===== config.mk =====
export PLATFORM = asap7
export DESIGN_NAME = load_store_unit
export DESIGN_NICKNAME = d
export VERILOG_FILES = /design/src/rtl/load_store_unit.sv
export SDC_FILE = /design/constraint.sdc
export NUM_CORES = 1
export LEC_CHECK = 0
export ABC_AREA = 1
export BUFFER_PORTS_ARGS = -buffer_cell BUFx4_ASAP7_75t_R
export CAP_MARGIN = 20
export CORE_ASPECT_RATIO = 0.5
export CORE_MARGIN = 1.5
export CORE_UTILIZATION = 36
export CORNER = BC
export CTS_BUF_LIST = BUFx4_ASAP7_75t_R
export CTS_CLUSTER_DIAMETER = 8
export DETAILED_ROUTE_END_ITERATION = 10
export PLACE_DENSITY = 0.68
export REMOVE_ABC_BUFFERS = 1
export SLEW_MARGIN = 40
export SYNTH_ARGS = -nofsm -noshare
export SYNTH_HDL_FRONTEND = slang
export SYNTH_SLANG_ARGS = --single-unit

===== constraint.sdc =====
# times in ps, capacitances in fF
create_clock -name clk_i -period 560 [get_ports clk_i]
set_input_delay 168 -clock clk_i [delete_from_list [all_inputs] [get_ports clk_i]]
set_output_delay 168 -clock clk_i [all_outputs]
set_load 1 [all_outputs]

===== src/rtl/load_store_unit.sv =====
// Memory-access stage: one byte/half/word load or store per request over a
// req/ack data-memory port, with lane alignment, load extension and fault detection.
module load_store_unit #(
   parameter int DATAWIDTH = 32
) (
   input  logic                 clk_i,
   input  logic                 rst_i,
   input  logic                 Valid_i,
   output logic                 Ready_o,
   input  logic                 MemRead_i,
   input  logic                 MemWrite_i,
   input  logic [2:0]           Funct3_i,
   input  logic [DATAWIDTH-1:0] ALUResult_i,
   input  logic [DATAWIDTH-1:0] WriteData_i,
   output logic [DATAWIDTH-1:0] ReadData_o,
   output logic                 WbValid_o,
   output logic                 Fault_o,
   output logic                 MemReq_o,
   output logic                 MemWe_o,
   output logic [DATAWIDTH-1:0] MemAddr_o,
   output logic [3:0]           MemBe_o,
   output logic [DATAWIDTH-1:0] MemWdata_o,
   input  logic                 MemAck_i,
   input  logic [DATAWIDTH-1:0] MemRdata_i
);

   typedef enum logic [1:0] {IDLE, WAIT, DONE} state_t;

   state_t               state_q, state_d;
   logic                 we_q, we_d;
   logic [DATAWIDTH-1:0] addr_q, addr_d;
   logic [3:0]           be_q, be_d;
   logic [DATAWIDTH-1:0] wdata_q, wdata_d;
   logic [1:0]           lane_q, lane_d;
   logic [2:0]           f3_q, f3_d;
   logic [DATAWIDTH-1:0] rdata_q, rdata_d;
   logic                 fault_q, fault_d;

   logic                 illegal_f3;
   logic                 misaligned;
   logic [3:0]           req_be;
   logic [DATAWIDTH-1:0] req_wdata;
   logic [DATAWIDTH-1:0] load_ext;
   logic [7:0]           ld_byte;
   logic [15:0]          ld_half;

   // Request decode: Funct3_i[1:0] encodes size (00 byte, 01 half, 10 word).
   always_comb begin
      illegal_f3 = 1'b0;
      misaligned = 1'b0;
      req_be     = 4'b0000;
      req_wdata  = WriteData_i;
      if (MemRead_i)
         illegal_f3 = (Funct3_i == 3'b011) || (Funct3_i[2:1] == 2'b11);
      else
         illegal_f3 = Funct3_i[2] || (Funct3_i[1:0] == 2'b11);
      case (Funct3_i[1:0])
         2'b00: begin
            req_be    = 4'b0001 << ALUResult_i[1:0];
            req_wdata = {4{WriteData_i[7:0]}};
         end
         2'b01: begin
            misaligned = ALUResult_i[0];
            req_be     = 4'b0011 << {ALUResult_i[1], 1'b0};
            req_wdata  = {2{WriteData_i[15:0]}};
         end
         default: begin
            misaligned = (ALUResult_i[1:0] != 2'b00);
            req_be     = 4'b1111;
         end
      endcase
   end

   always_comb begin
      case (lane_q)
         2'b00:   ld_byte = MemRdata_i[7:0];
         2'b01:   ld_byte = MemRdata_i[15:8];
         2'b10:   ld_byte = MemRdata_i[23:16];
         default: ld_byte = MemRdata_i[31:24];
      endcase
      ld_half = lane_q[1] ? MemRdata_i[31:16] : MemRdata_i[15:0];
      case (f3_q)
         3'b000:  load_ext = {{24{ld_byte[7]}}, ld_byte};
         3'b001:  load_ext = {{16{ld_half[15]}}, ld_half};
         3'b100:  load_ext = {24'd0, ld_byte};
         3'b101:  load_ext = {16'd0, ld_half};
         default: load_ext = MemRdata_i;
      endcase
   end

   always_comb begin
      state_d = state_q;
      we_d    = we_q;
      addr_d  = addr_q;
      be_d    = be_q;
      wdata_d = wdata_q;
      lane_d  = lane_q;
      f3_d    = f3_q;
      rdata_d = rdata_q;
      fault_d = fault_q;
      case (state_q)
         IDLE: begin
            if (Valid_i && (MemRead_i || MemWrite_i)) begin
               if ((MemRead_i && MemWrite_i) || illegal_f3 || misaligned) begin
                  // Faults skip the memory and report straight from DONE.
                  state_d = DONE;
                  fault_d = 1'b1;
                  rdata_d = '0;
               end else begin
                  state_d = WAIT;
                  we_d    = MemWrite_i;
                  addr_d  = {ALUResult_i[DATAWIDTH-1:2], 2'b00};
                  be_d    = MemWrite_i ? req_be : 4'b0000;
                  wdata_d = MemWrite_i ? req_wdata : '0;
                  lane_d  = ALUResult_i[1:0];
                  f3_d    = Funct3_i;
               end
            end
         end
         WAIT: begin
            if (MemAck_i) begin
               state_d = DONE;
               fault_d = 1'b0;
               rdata_d = we_q ? '0 : load_ext;
            end
         end
         default: state_d = IDLE;
      endcase
   end

   always_ff @(posedge clk_i or posedge rst_i) begin
      if (rst_i) begin
         state_q <= IDLE;
         we_q    <= 1'b0;
         addr_q  <= '0;
         be_q    <= 4'b0000;
         wdata_q <= '0;
         lane_q  <= 2'b00;
         f3_q    <= 3'b000;
         rdata_q <= '0;
         fault_q <= 1'b0;
      end else begin
         state_q <= state_d;
         we_q    <= we_d;
         addr_q  <= addr_d;
         be_q    <= be_d;
         wdata_q <= wdata_d;
         lane_q  <= lane_d;
         f3_q    <= f3_d;
         rdata_q <= rdata_d;
         fault_q <= fault_d;
      end
   end

   assign Ready_o    = (state_q == IDLE) && !rst_i;
   assign MemReq_o   = (state_q == WAIT);
   assign WbValid_o  = (state_q == DONE);
   assign MemWe_o    = we_q;
   assign MemAddr_o  = addr_q;
   assign MemBe_o    = be_q;
   assign MemWdata_o = wdata_q;
   assign ReadData_o = rdata_q;
   assign Fault_o    = fault_q;

endmodule


* Word level (Yosys, flattened, before mapping)
Cells that the tools add are included.
** Cells by class
- Eq/ne operators :: 14
- Shift-type cells :: 2
- Muxes and demuxes :: 22
- Bitwise gates (word level) :: 1
- Reductions and logical operators :: 18
** Operator list (number)
- $mux W32 :: 5
- $pmux W32 S2 :: 2
- $pmux W32 S4 :: 1
- $pmux W8 S3 :: 1
- $mux W16 :: 1
- $eq A2 B2 Y1 const B :: 4
- $pmux W4 S2 :: 1
- $eq A2 B1 Y1 const B :: 3
- $eq A3 B3 Y1 const B :: 2
- $logic_not A2 Y1 :: 3
- $mux W2 :: 3
- $logic_or A1 B1 Y1 :: 5
- $mux W1 :: 4
- $mux W4 :: 1
- $ne A2 B2 Y1 const B :: 2
- $pmux W1 S2 :: 2
- $pmux W2 S2 :: 1
- $reduce_and A4 Y1 :: 1
- $reduce_bool A2 Y1 :: 2
- $shl A1 B2 Y4 const A :: 1
- $shl A2 B2 Y4 const A :: 1
- $eq A3 B1 Y1 const B :: 1
- $eq A3 B2 Y1 const B :: 1
- $logic_and A1 B1 Y1 :: 3
- 6 further kinds :: 6
** Storage, ports and cells
- Flip-flop bits (word level) :: 107
- Logic and storage cells :: 66

* Longest topological paths before layout
Gate-level depths: netlist (run 1).
- Depth in word-level cells :: 8
- Mapped depth :: 10
- Mapped depth without buffers :: 8

* Worst setup path after synthesis (run 1)
OpenSTA, ideal clock, no wires.
- Kind :: input-to-output
- From :: in rst_i
- To :: out Ready_o
- Arrival time :: 174.4 ps
- Setup slack :: 217.6 ps
- Stages on the path :: 1
- Path buffers :: 0
- Cell sequence :: NOR2x1
** Between the ends
- Word-level cells in the longest chain between the ends :: 2
** Ends and longest elaborated chain
- start: declaration :: line 7 : input logic rst_i,
- $logic_not A1 Y1 :: line 155 : assign Ready_o = (state_q == IDLE) && !rst_i;
- $logic_and A1 B1 Y1 :: line 155
- end: declaration :: line 9 : output logic Ready_o,
No other way between the ends.

* Final worst setup path (run 1)
- From :: in MemWrite_i
- To :: reg wdata_q[30], in the netlist MemWdata_o[30]
** Between the ends
- Word-level cells in the longest chain between the ends :: 5
** Ends and longest elaborated chain
- start: declaration :: line 11 : input logic MemWrite_i,
- $logic_and A1 B1 Y1 :: line 104 : if ((MemRead_i && MemWrite_i) || illegal_f3 || misaligned) begin
- $logic_or A1 B1 Y1 (2 in a row) :: line 104
- $not A1 Y1 (no source line)
- $reduce_and A3 Y1 (no source line)
- end signal: assignment :: line 147 : wdata_q <= wdata_d;
- end: declaration :: line 33 : logic [DATAWIDTH-1:0] wdata_q, wdata_d;
Parallel ways exist; a longest one is shown, timed or not.
A chain may end at the register's enable or synchronous reset.

==> results of run 1 <==
-- metrics by stage --
stage	utilization (%)	hold slack (ps)
floorplan	-	45.4
global placement	46.2	44.4
detailed placement	46.3	44.5
CTS	46.8	44.8
global route	46.8	46.9
finish	46.8	44.9
-- report_power, final --
| group | leakage (nW) | switching, mW | internal [mW] | total [mW] |
|---|---|---|---|---|
| Combinational | 51.2 | 0.472 | 0.368 | 0.840 |
| Sequential | 11.5 | 0.0540 | 0.370 | 0.424 |
| Clock | 1.02 | 0.0985 | 0.0478 | 0.146 |
-- state kept, by name (all words and copies together), names as in the netlist --
register / flops
ReadData_o: 32
Fault_o: 1
MemWdata_o: 32
MemWe_o: 1
lane_q: 2
state_q: 2
MemAddr_o: 30
MemBe_o: 4
f3_q: 3
-- Yosys cell counts (3+ instances only) --
library cell	number	share of area, %
OAI21x1	192	22
INVx1	165	7.0
DFFASRHQNx1	107	40
NAND2x1	104	8.9
BUFx2	38	2.7
NOR2x1	34	2.9
AND2x2	25	2.1
AO21x1	24	2.0
AOI21x1	21	2.4
NOR3x1	17	2.7
NAND3x1	10	1.6
AO22x1	8	1.0
AOI22x1	7	0.99
BUFx3	7	0.60
OA21x2	7	0.70
BUFx6f	5	0.71
INVx2	4	0.23
OR2x2	3	0.26
OR3x1	3	0.26
-- worst reg2reg max path: stages, from the launching register on --
cell         delay, ps
DFFASRHQNx1         42
BUFx3               36
INVx1               78
NOR2x1              51
NAND2x1             19
NOR2x2              40
NOR3x1              30
OAI21x1             11
-- per-layer routing --
metal / track usage, % / up-vias / share of wire (%)
M6: 0 / 0 / 0
M7: 0 / - / 0
M3: 16.9 / 441 / 52
M2: 14.3 / 4232 / 32
M4: 2.32 / 221 / 6.4
M1: - / 2928 / -
M5: 4.27 / 0 / 9.2
-- worst max-delay path by stage --
| stage | slack, ps | cells past startpoint | endpoint |
|---|---|---|---|
| 6_report | 158 | 8 | MemWdata_o[30] |
| 5_1_grt | 161 | 7 | ReadData_o[22] |
| 2_1_floorplan | 137 | 7 | MemWdata_o[24] |
| 4_1_cts | 175 | 7 | ReadData_o[17] |
| 3_5_place_dp | 121 | 7 | ReadData_o[17] |
| 3_3_place_gp | 120 | 7 | ReadData_o[22] |
-- layout make-up --
cell class	count	area [sq um]	area share, %
clock buffer	10	1.02	0.789
timing repair buffer	222	22.7	17.6
inverter	169	7.48	5.78
tap	86	2.51	1.94
sequential	107	40.6	31.3
tie	109	4.77	3.68
multi-input combinational	462	50.0	38.6
clock inverter	5	0.379	0.293
-- cell families (layout without fill, tap and decap cells) --
logic type / Yosys count / count (layout) / share of synthesized area, %
buffers and inverters: 221 / 406 / 11.8
other: 2 / 109 / 0.0853
AO/OA/AOI/OAI: 260 / 260 / 29.2
XOR/XNOR: 1 / 1 / 0.156
flip-flops: 107 / 107 / 39.5
AND/OR/NAND/NOR: 201 / 201 / 19.3
==> reports/metrics.cfg, run 1 <==
[logic_synthesis]
syn_avg_cell_area_sq_um = 0.130
synthArstFlopShare_pct = 100
yosysWarnings = 1
yosysSeqAreaShare_pct = 39.5
syn_inst = 792
syn_area_sq_um = 103
yosysUniqueCellTypes = 27
yosys_register_bits = 107
synth_ff_type = DFFASRHQNx1

[worst_setup_path]
r2r-start = f3_q[1]
crit_path_start_kind = input pin
reg2reg_depth = 7
required_ps = 597
cp_cell_sequence = BUFx4 -> AOI21x1 -> NAND2x1 -> NOR3x1 -> NAND2x2 -> BUFx3 -> NAND2x1 -> NAND2x1
worst_path_largest_cell_delay_ps = 65
crit_type = in2reg
crit_path_start = MemWrite_i
cp-end-kind = flip-flop
r2r_slack_ps = 237
path_max_fanout = 26
crit_buf_inv = 2
cp_slowest_cell = NAND2x2
critPathTopFamily = simple AND/OR/NAND/NOR gates
r2r-end = ReadData_o[22]
path_common_cell = NAND2x1
worstPathArrival_ps = 439

[timing]
setup_viol = 0
finClkSkew_ps = 4.48
slew_violations = 0
clock.fmax_mhz = 2490
hold_viol = 0
finalCritPeriodShare_pct = 71.8
relSlewSlack_pct = 43.4
fin_crit_ps = 402
finalSetupTns_ps = 0
rsz0062_at_grt = false
setup_slack_ps = 158
worstMarginPinSlew_ps = 181

[clocking]
cts_sinks = 107
clock_latency_ps = 52
hold_buffers = 0
postCtsResizedCells = 0
h-tree-depth = 3
cts_tree = built
clockBufferDepth = 2
cts_inserted_buffers = 9
clk_pin_slew_worst_paths_ps = 23
cts_setup_buffers = 0
cts_root_buf = BUFx4

[status]
status = finished clean

[layout]
stdcell_area_sq_um = 129
diodes = 0
nets = 1185
drive_gt1_share_pct = 26.1
final.fill_count = 1458
final_common_cell = BUFx4
final_cell_mix = BUFx4, OAI21x1, INVx1
instances_no_fill = 1170
area_delta_synth_final_pct = 26.2

[routing]
drt_pass1_iterations = 4
drt_iter0_markers = 56
ant_nets = 0
drc_errors = 0
dr_wl_m4_um = 164
m3_wirelength_mm = 1.33
vias_per_cell = 6.69
vias = 7822
finalWirelength_mm = 2.55
wl_per_cell_um = 2.18
routedLengthm2_um = 821

[global_routing]
grt_pass1_wl_mm = 4.00
grt_pass1_vias = 7612
grt_start_max_net_pins = 64
gr-total-overflow = 0
grt_usage_pct = 7.75

[pwr]
total_power_mw = 1.41
p_leak_nw = 63.7
peakVddDrop_v = 0.00341
power.density_nw_per_um2 = 10900

[floorplan]
core.rowCount = 43
initial_core_util_pct = 37.1
die_w_um = 26.9
die-area_sq_um = 401
ios = 210
die_y_um = 14.9
core_area_sq_um = 276

[placement]
placed_cells = 1155
place_hpwl_mm = 2.07
dpl_cell_area_sq_um = 128
placement.io_buffers = 207
gp_congestion = 0.566
place_ws_ps = 121

[min_path]
min-delay-start = MemAddr_o[2]
min_to = MemAddr_o[2]
hold_depth = 3
min_path_type = reg2reg

[flow_run]
cap_violations = 0

(Power assumes the default switching activity.)
==> inputs of run 2 (changes only) <==
PLACE_DENSITY = 0.7   (was 0.68)
clock period = 360 ps   (was 560 ps; I/O delays follow)
==> reports/metrics.cfg, run 2 (synthesized netlist as in run 1, its figures left out) <==
[global_routing]
grt_usage_pct = 7.84  ; +0.097 points
gr-total-overflow = 0  ; unchanged
grt_start_max_net_pins = 49  ; -23%
grt_pass1_vias = 7596  ; -0.21%
grt_pass1_wl_mm = 4.04  ; +1.0%

[timing]
slew_violations = 0  ; unchanged
worstMarginPinSlew_ps = 152  ; -29.0 ps
clock.fmax_mhz = 3550
setup_viol = 0  ; unchanged
hold_viol = 0  ; unchanged
rsz0062_at_grt = false
finalCritPeriodShare_pct = 78.2
finClkSkew_ps = 4.29  ; -0.190 ps
fin_crit_ps = 282
whs_ps = 45.0  ; +0.172 ps
setup_slack_ps = 78.4  ; -79.5 ps
finalSetupTns_ps = 0  ; unchanged
relSlewSlack_pct = 52.4  ; +9.0 points

[worst_setup_path]
r2r-start = lane_q[1]
crit_path_start = state_q[1]
worst_path_largest_cell_delay_ps = 65  ; about the same
cp_cell_sequence = INVx1 -> NOR2x1 -> BUFx4
crit_path_start_kind = flip-flop
required_ps = 252  ; -345 ps
r2r-end = ReadData_o[28]
crit_type = reg2out
worstPathArrival_ps = 174  ; -265 ps
critPathTopFamily = flip-flops
cp-end-kind = primary output
cp_slowest_cell = DFFASRHQNx1
crit_buf_inv = 2  ; unchanged
path_max_fanout = 6  ; -77%
r2r_slack_ps = 118  ; -119 ps
crit_path_end = MemReq_o
cp.depth = 3  ; -5
reg2reg_depth = 6  ; -1

[min_path]
min-delay-start = MemWdata_o[9]
min_path_type = reg2reg

[routing]
finalWirelength_mm = 2.56  ; +0.20%
wl_per_cell_um = 2.17  ; -0.48%
drt_iter0_markers = 83  ; +48%
vias_per_cell = 6.56  ; -1.8%
drt_pass1_iterations = 4  ; unchanged
ant_nets = 0  ; unchanged
drc_errors = 0  ; unchanged
vias = 7733  ; -1.1%

[pwr]
p_leak_nw = 64.6  ; +1.3%
peakVddDrop_v = 0.00593  ; +74%
power.density_nw_per_um2 = 16800  ; +54%

[clocking]
cts_inserted_buffers = 9  ; unchanged
cts_root_buf = BUFx4
h-tree-depth = 3  ; unchanged
cts_sinks = 107  ; unchanged
clockBufferDepth = 2  ; unchanged
clk_pin_slew_worst_paths_ps = 25  ; +2 ps
postCtsResizedCells = 0  ; unchanged
cts_tree = built
cts_setup_buffers = 0  ; unchanged
clock_latency_ps = 52  ; about the same
hold_buffers = 0  ; unchanged

[layout]
final_common_cell = BUFx4
stdcell_area_sq_um = 130  ; +0.53%
nets = 1192  ; +0.59%
final_cell_mix = BUFx4, OAI21x1, INVx1
drive_gt1_share_pct = 26.6  ; +0.45 points
area_delta_synth_final_pct = 26.8
diodes = 0  ; unchanged

[placement]
placement.io_buffers = 207  ; unchanged
place_hpwl_mm = 2.04  ; -1.5%
gp_congestion = 0.553  ; -2.2%
dpl_cell_area_sq_um = 129  ; +0.50%
place_ws_ps = 58.8  ; -61.9 ps

[floorplan]
die_y_um = 14.9  ; unchanged
core_area_sq_um = 276  ; unchanged
core.rowCount = 43  ; unchanged
die-area_sq_um = 401  ; unchanged
initial_core_util_pct = 37.1  ; unchanged
die_w_um = 26.9  ; unchanged
ios = 210  ; unchanged

[status]
status = finished clean

[flow_run]
cap_violations = 0  ; unchanged

-- run 2: cell types whose count changed in the layout (fill, tap and decap cells not counted), sizes merged --
| cell | before | now |
|---|---|---|
| BUF | 232 | 239 |
| INV | 174 | 175 |
-- run 2: worst min path at each step --
stage	depth (start not counted)	slack, ps	end
final	3	45	MemWdata_o[9]
after global routing	3	47	MemWdata_o[6]
after CTS	3	45	MemAddr_o[30]
after detailed placement	3	45	MemWdata_o[9]
after global placement	3	44	MemAddr_o[19]
after floorplan	3	45	MemAddr_o[10]
-- run 2: layout make-up --
class / instances / area [sq um]
tap: 86 / 2.51
sequential: 107 / 40.6
clock inverter: 6 / 0.423
timing repair buffer: 229 / 23.5
clock buffer: 10 / 1.02
tie: 109 / 4.77
fill: 1466 / 146
multi-input combinational: 462 / 49.8
inverter: 169 / 7.46
-- run 2: worst reg2reg max path, stage by stage (launching register included) --
cell and delay (ps):
DFFASRHQNx1 91, AND2x2 28, OAI21x1 11, AOI21x1 19, BUFx3 44, NOR3x1 25, OAI21x1 11
-- run 2: through the flow --
step | std cells | total power, mW | util (%)
5_1_grt | 1178 | 2.29 | 47.1
4_1_cts | 1178 | 2.21 | 47.1
3_5_place_dp | 1162 | 1.99 | 46.5
2_1_floorplan | 847 | 1.58 | -
6_report | 1178 | 2.19 | 47.1
3_3_place_gp | 1162 | 1.98 | 46.5
-- run 2: where the power goes --
group          leakage (nW)  internal (mW)  switching, mW  total [mW]
clock                  1.04         0.0745          0.155       0.230
sequential             11.5          0.575         0.0821       0.657
combinational          52.1          0.571          0.731        1.30
-- run 2: metal layers --
metal  track usage (%)  wire, um
M4                2.45       168
M6                   0         0
M2                14.4       816
M5                4.10       222
M3                17.2      1350
M7                   0         0
==> inputs of run 3 (changes only) <==
clock period = 250 ps   (was 360 ps; I/O delays follow)
==> reports/metrics.cfg, run 3 (synthesized netlist as in run 1, its figures left out) <==
[timing]
whs_ps = 36.5  ; -8.51 ps
slew_violations = 0  ; unchanged
relSlewSlack_pct = 73.3  ; +21 points
hold_viol = 0  ; unchanged
finClkSkew_ps = 4.29  ; +0.00547 ps
rsz0062_at_grt = false
finalCritPeriodShare_pct = 94.7
clock.fmax_mhz = 4220
worstMarginPinSlew_ps = 85.5  ; -66.7 ps
setup_viol = 0  ; unchanged
fin_crit_ps = 237

[global_routing]
grt_usage_pct = 8.04  ; +0.20 points
grt_pass1_vias = 7758  ; +2.1%
grt_start_max_net_pins = 43  ; -12%
use_m4_pct = 2.75  ; +0.29 points
gr-total-overflow = 0  ; unchanged
grt_pass1_wl_mm = 4.12  ; +1.9%
use_m3_pct = 17.1  ; -0.13 points
top_usage_layer = M3
grtUsagem2_pct = 14.9  ; +0.41 points

[routing]
routedLengthm2_um = 811  ; -0.61%
drt_pass1_iterations = 4  ; unchanged
ant_nets = 0  ; unchanged
m3_wirelength_mm = 1.35  ; -0.37%
dr_wl_m4_um = 200  ; +19%
drt_iter0_markers = 90  ; +8.4%
vias_per_cell = 6.61  ; +0.73%
vias = 7922  ; +2.4%
drc_errors = 0  ; unchanged
wl_per_cell_um = 2.18  ; +0.25%
finalWirelength_mm = 2.61  ; +2.0%

[pwr]
p_switching_mw = 1.40  ; +45%
seq_power_share_pct = 28.7  ; -1.3 points
peakVddDrop_v = 0.00834  ; +41%
p_int_mw = 1.78  ; +46%
p_sw_share_pct = 44.1  ; -0.11 points
p_leak_nw = 67.7  ; +4.8%
power.density_nw_per_um2 = 24000  ; +43%
total_power_mw = 3.18  ; +45%
p_comb_share_pct = 61.4  ; +1.9 points
clkPwrFrac_pct = 10.0  ; -0.5 points

[clocking]
clk_pin_slew_worst_paths_ps = 23  ; -2 ps
h-tree-depth = 3  ; unchanged
clockBufferDepth = 2  ; unchanged
cts_sinks = 107  ; unchanged
cts_tree = built
cts_inserted_buffers = 9  ; unchanged
cts_root_buf = BUFx4
clock_latency_ps = 53  ; about the same
hold_buffers = 0  ; unchanged

[worst_setup_path]
worstPathArrival_ps = 162  ; -12 ps
r2r-end = ReadData_o[25]
reg2reg_depth = 9  ; +3
crit_path_start_kind = flip-flop
cp-end-kind = primary output
cp_cell_sequence = INVx1 -> NOR2x1 -> BUFx4
critPathTopFamily = flip-flops
crit_type = reg2out
r2r_slack_ps = 38  ; -80 ps
r2r-start = state_q[0]
cp_slowest_cell = DFFASRHQNx1
worst_path_largest_cell_delay_ps = 57  ; -8 ps
crit_buf_inv = 2  ; unchanged
path_max_fanout = 5  ; -1
crit_path_start = state_q[1]
required_ps = 175  ; -77 ps

[flow_run]
cap_violations = 0  ; unchanged

[placement]
placed_cells = 1180  ; +1.5%
dpl_cell_area_sq_um = 131  ; +1.8%
place_hpwl_mm = 2.12  ; +3.9%
gp_congestion = 0.571  ; +3.3%
placement.io_buffers = 207  ; unchanged

[layout]
stdcell_area_sq_um = 132  ; +1.8%
final.fill_count = 1427  ; -2.7%
final_cell_mix = BUFx4, OAI21x1, INVx1
instances_no_fill = 1198  ; +1.7%
drive_gt1_share_pct = 27.9  ; +1.3 points
nets = 1212  ; +1.7%
area_delta_synth_final_pct = 29.1
post-route-util_pct = 47.9  ; +0.85 points
final_common_cell = BUFx4
diodes = 0  ; unchanged

[floorplan]
initial_core_util_pct = 37.1  ; unchanged
die_w_um = 26.9  ; unchanged
die_y_um = 14.9  ; unchanged
core.rowCount = 43  ; unchanged
core_area_sq_um = 276  ; unchanged
ios = 210  ; unchanged
die-area_sq_um = 401  ; unchanged

[min_path]
min_to = MemAddr_o[30]
hold_depth = 3  ; unchanged
min-delay-start = ALUResult_i[30]
min_path_type = in2reg

[status]
status = finished clean

[run 3: changes by cell type in the layout (fill, tap and decap cells not counted)]
cell / previous run / this run
BUFx3: 14 / 27
BUFx6f: 8 / 14
INVx3: 0 / 2
BUFx24: 0 / 1
BUFx4: 217 / 216
INVx2: 9 / 10
INVx4: 1 / 0
INVx5: 1 / 0
[run 3: power by group through the flow]
stage / registers [mW] / logic, mW / clock network [mW]
2_1_floorplan: 0.989 / 1.28 / 0
3_3_place_gp: 0.934 / 1.94 / 0
3_5_place_dp: 0.935 / 1.96 / 0
4_1_cts: 0.916 / 1.96 / 0.322
5_1_grt: 0.924 / 2.06 / 0.344
6_report: 0.912 / 1.95 / 0.318
[run 3: worst max-delay path by stage]
stage	to	depth (start not counted)
final	MemReq_o	3
after global routing	MemReq_o	3
after CTS	MemReq_o	3
after detailed placement	ReadData_o[29]	10
after global placement	ReadData_o[21]	10
after floorplan	ReadData_o[16]	6
[run 3: metrics by stage]
stage	setup TNS (ps)	worst slack, ps
detailed placement	0	18.7
global route	0	3.72
finish	0	13.1
CTS	0	0.00713
global placement	0	20.2
floorplan	-9462	-103
[run 3: layer usage]
| layer | vias to the layer above | part of all wire (%) |
|---|---|---|
| M1 | 2984 | - |
| M2 | 4231 | 31 |
| M3 | 472 | 52 |
| M4 | 235 | 7.7 |
| M5 | 0 | 9.6 |
| M6 | 0 | 0 |
| M7 | - | 0 |
[run 3: timing repair]
item                       4_1_cts  5_1_grt
resized for setup                0        0
setup endpoints to repair        0        2
setup buffers                    0        2
[run 3: worst register-to-register path: stages (launching register included)]
cell	delay [ps]
DFFASRHQNx1	56
INVx2	17
AOI21x1	14
NAND2x1	12
NOR2x1	18
INVx2	11
NAND2x1	13
BUFx6f	22
NAND2x1	28
OAI21x1	7
[run 3: final cells by class]
| cell class | count | area (sq um) | share of cell area [%] |
|---|---|---|---|
| Clock buffer | 9 | 0.919 | 0.693 |
| Clock inverter | 7 | 0.437 | 0.330 |
| Inverter | 169 | 7.46 | 5.64 |
| Multi-Input combinational cell | 462 | 49.8 | 37.6 |
| Sequential cell | 107 | 40.6 | 30.6 |
| Tap cell | 86 | 2.51 | 1.89 |
| Tie cell | 109 | 4.77 | 3.60 |
| Timing Repair Buffer | 249 | 26.0 | 19.6 |
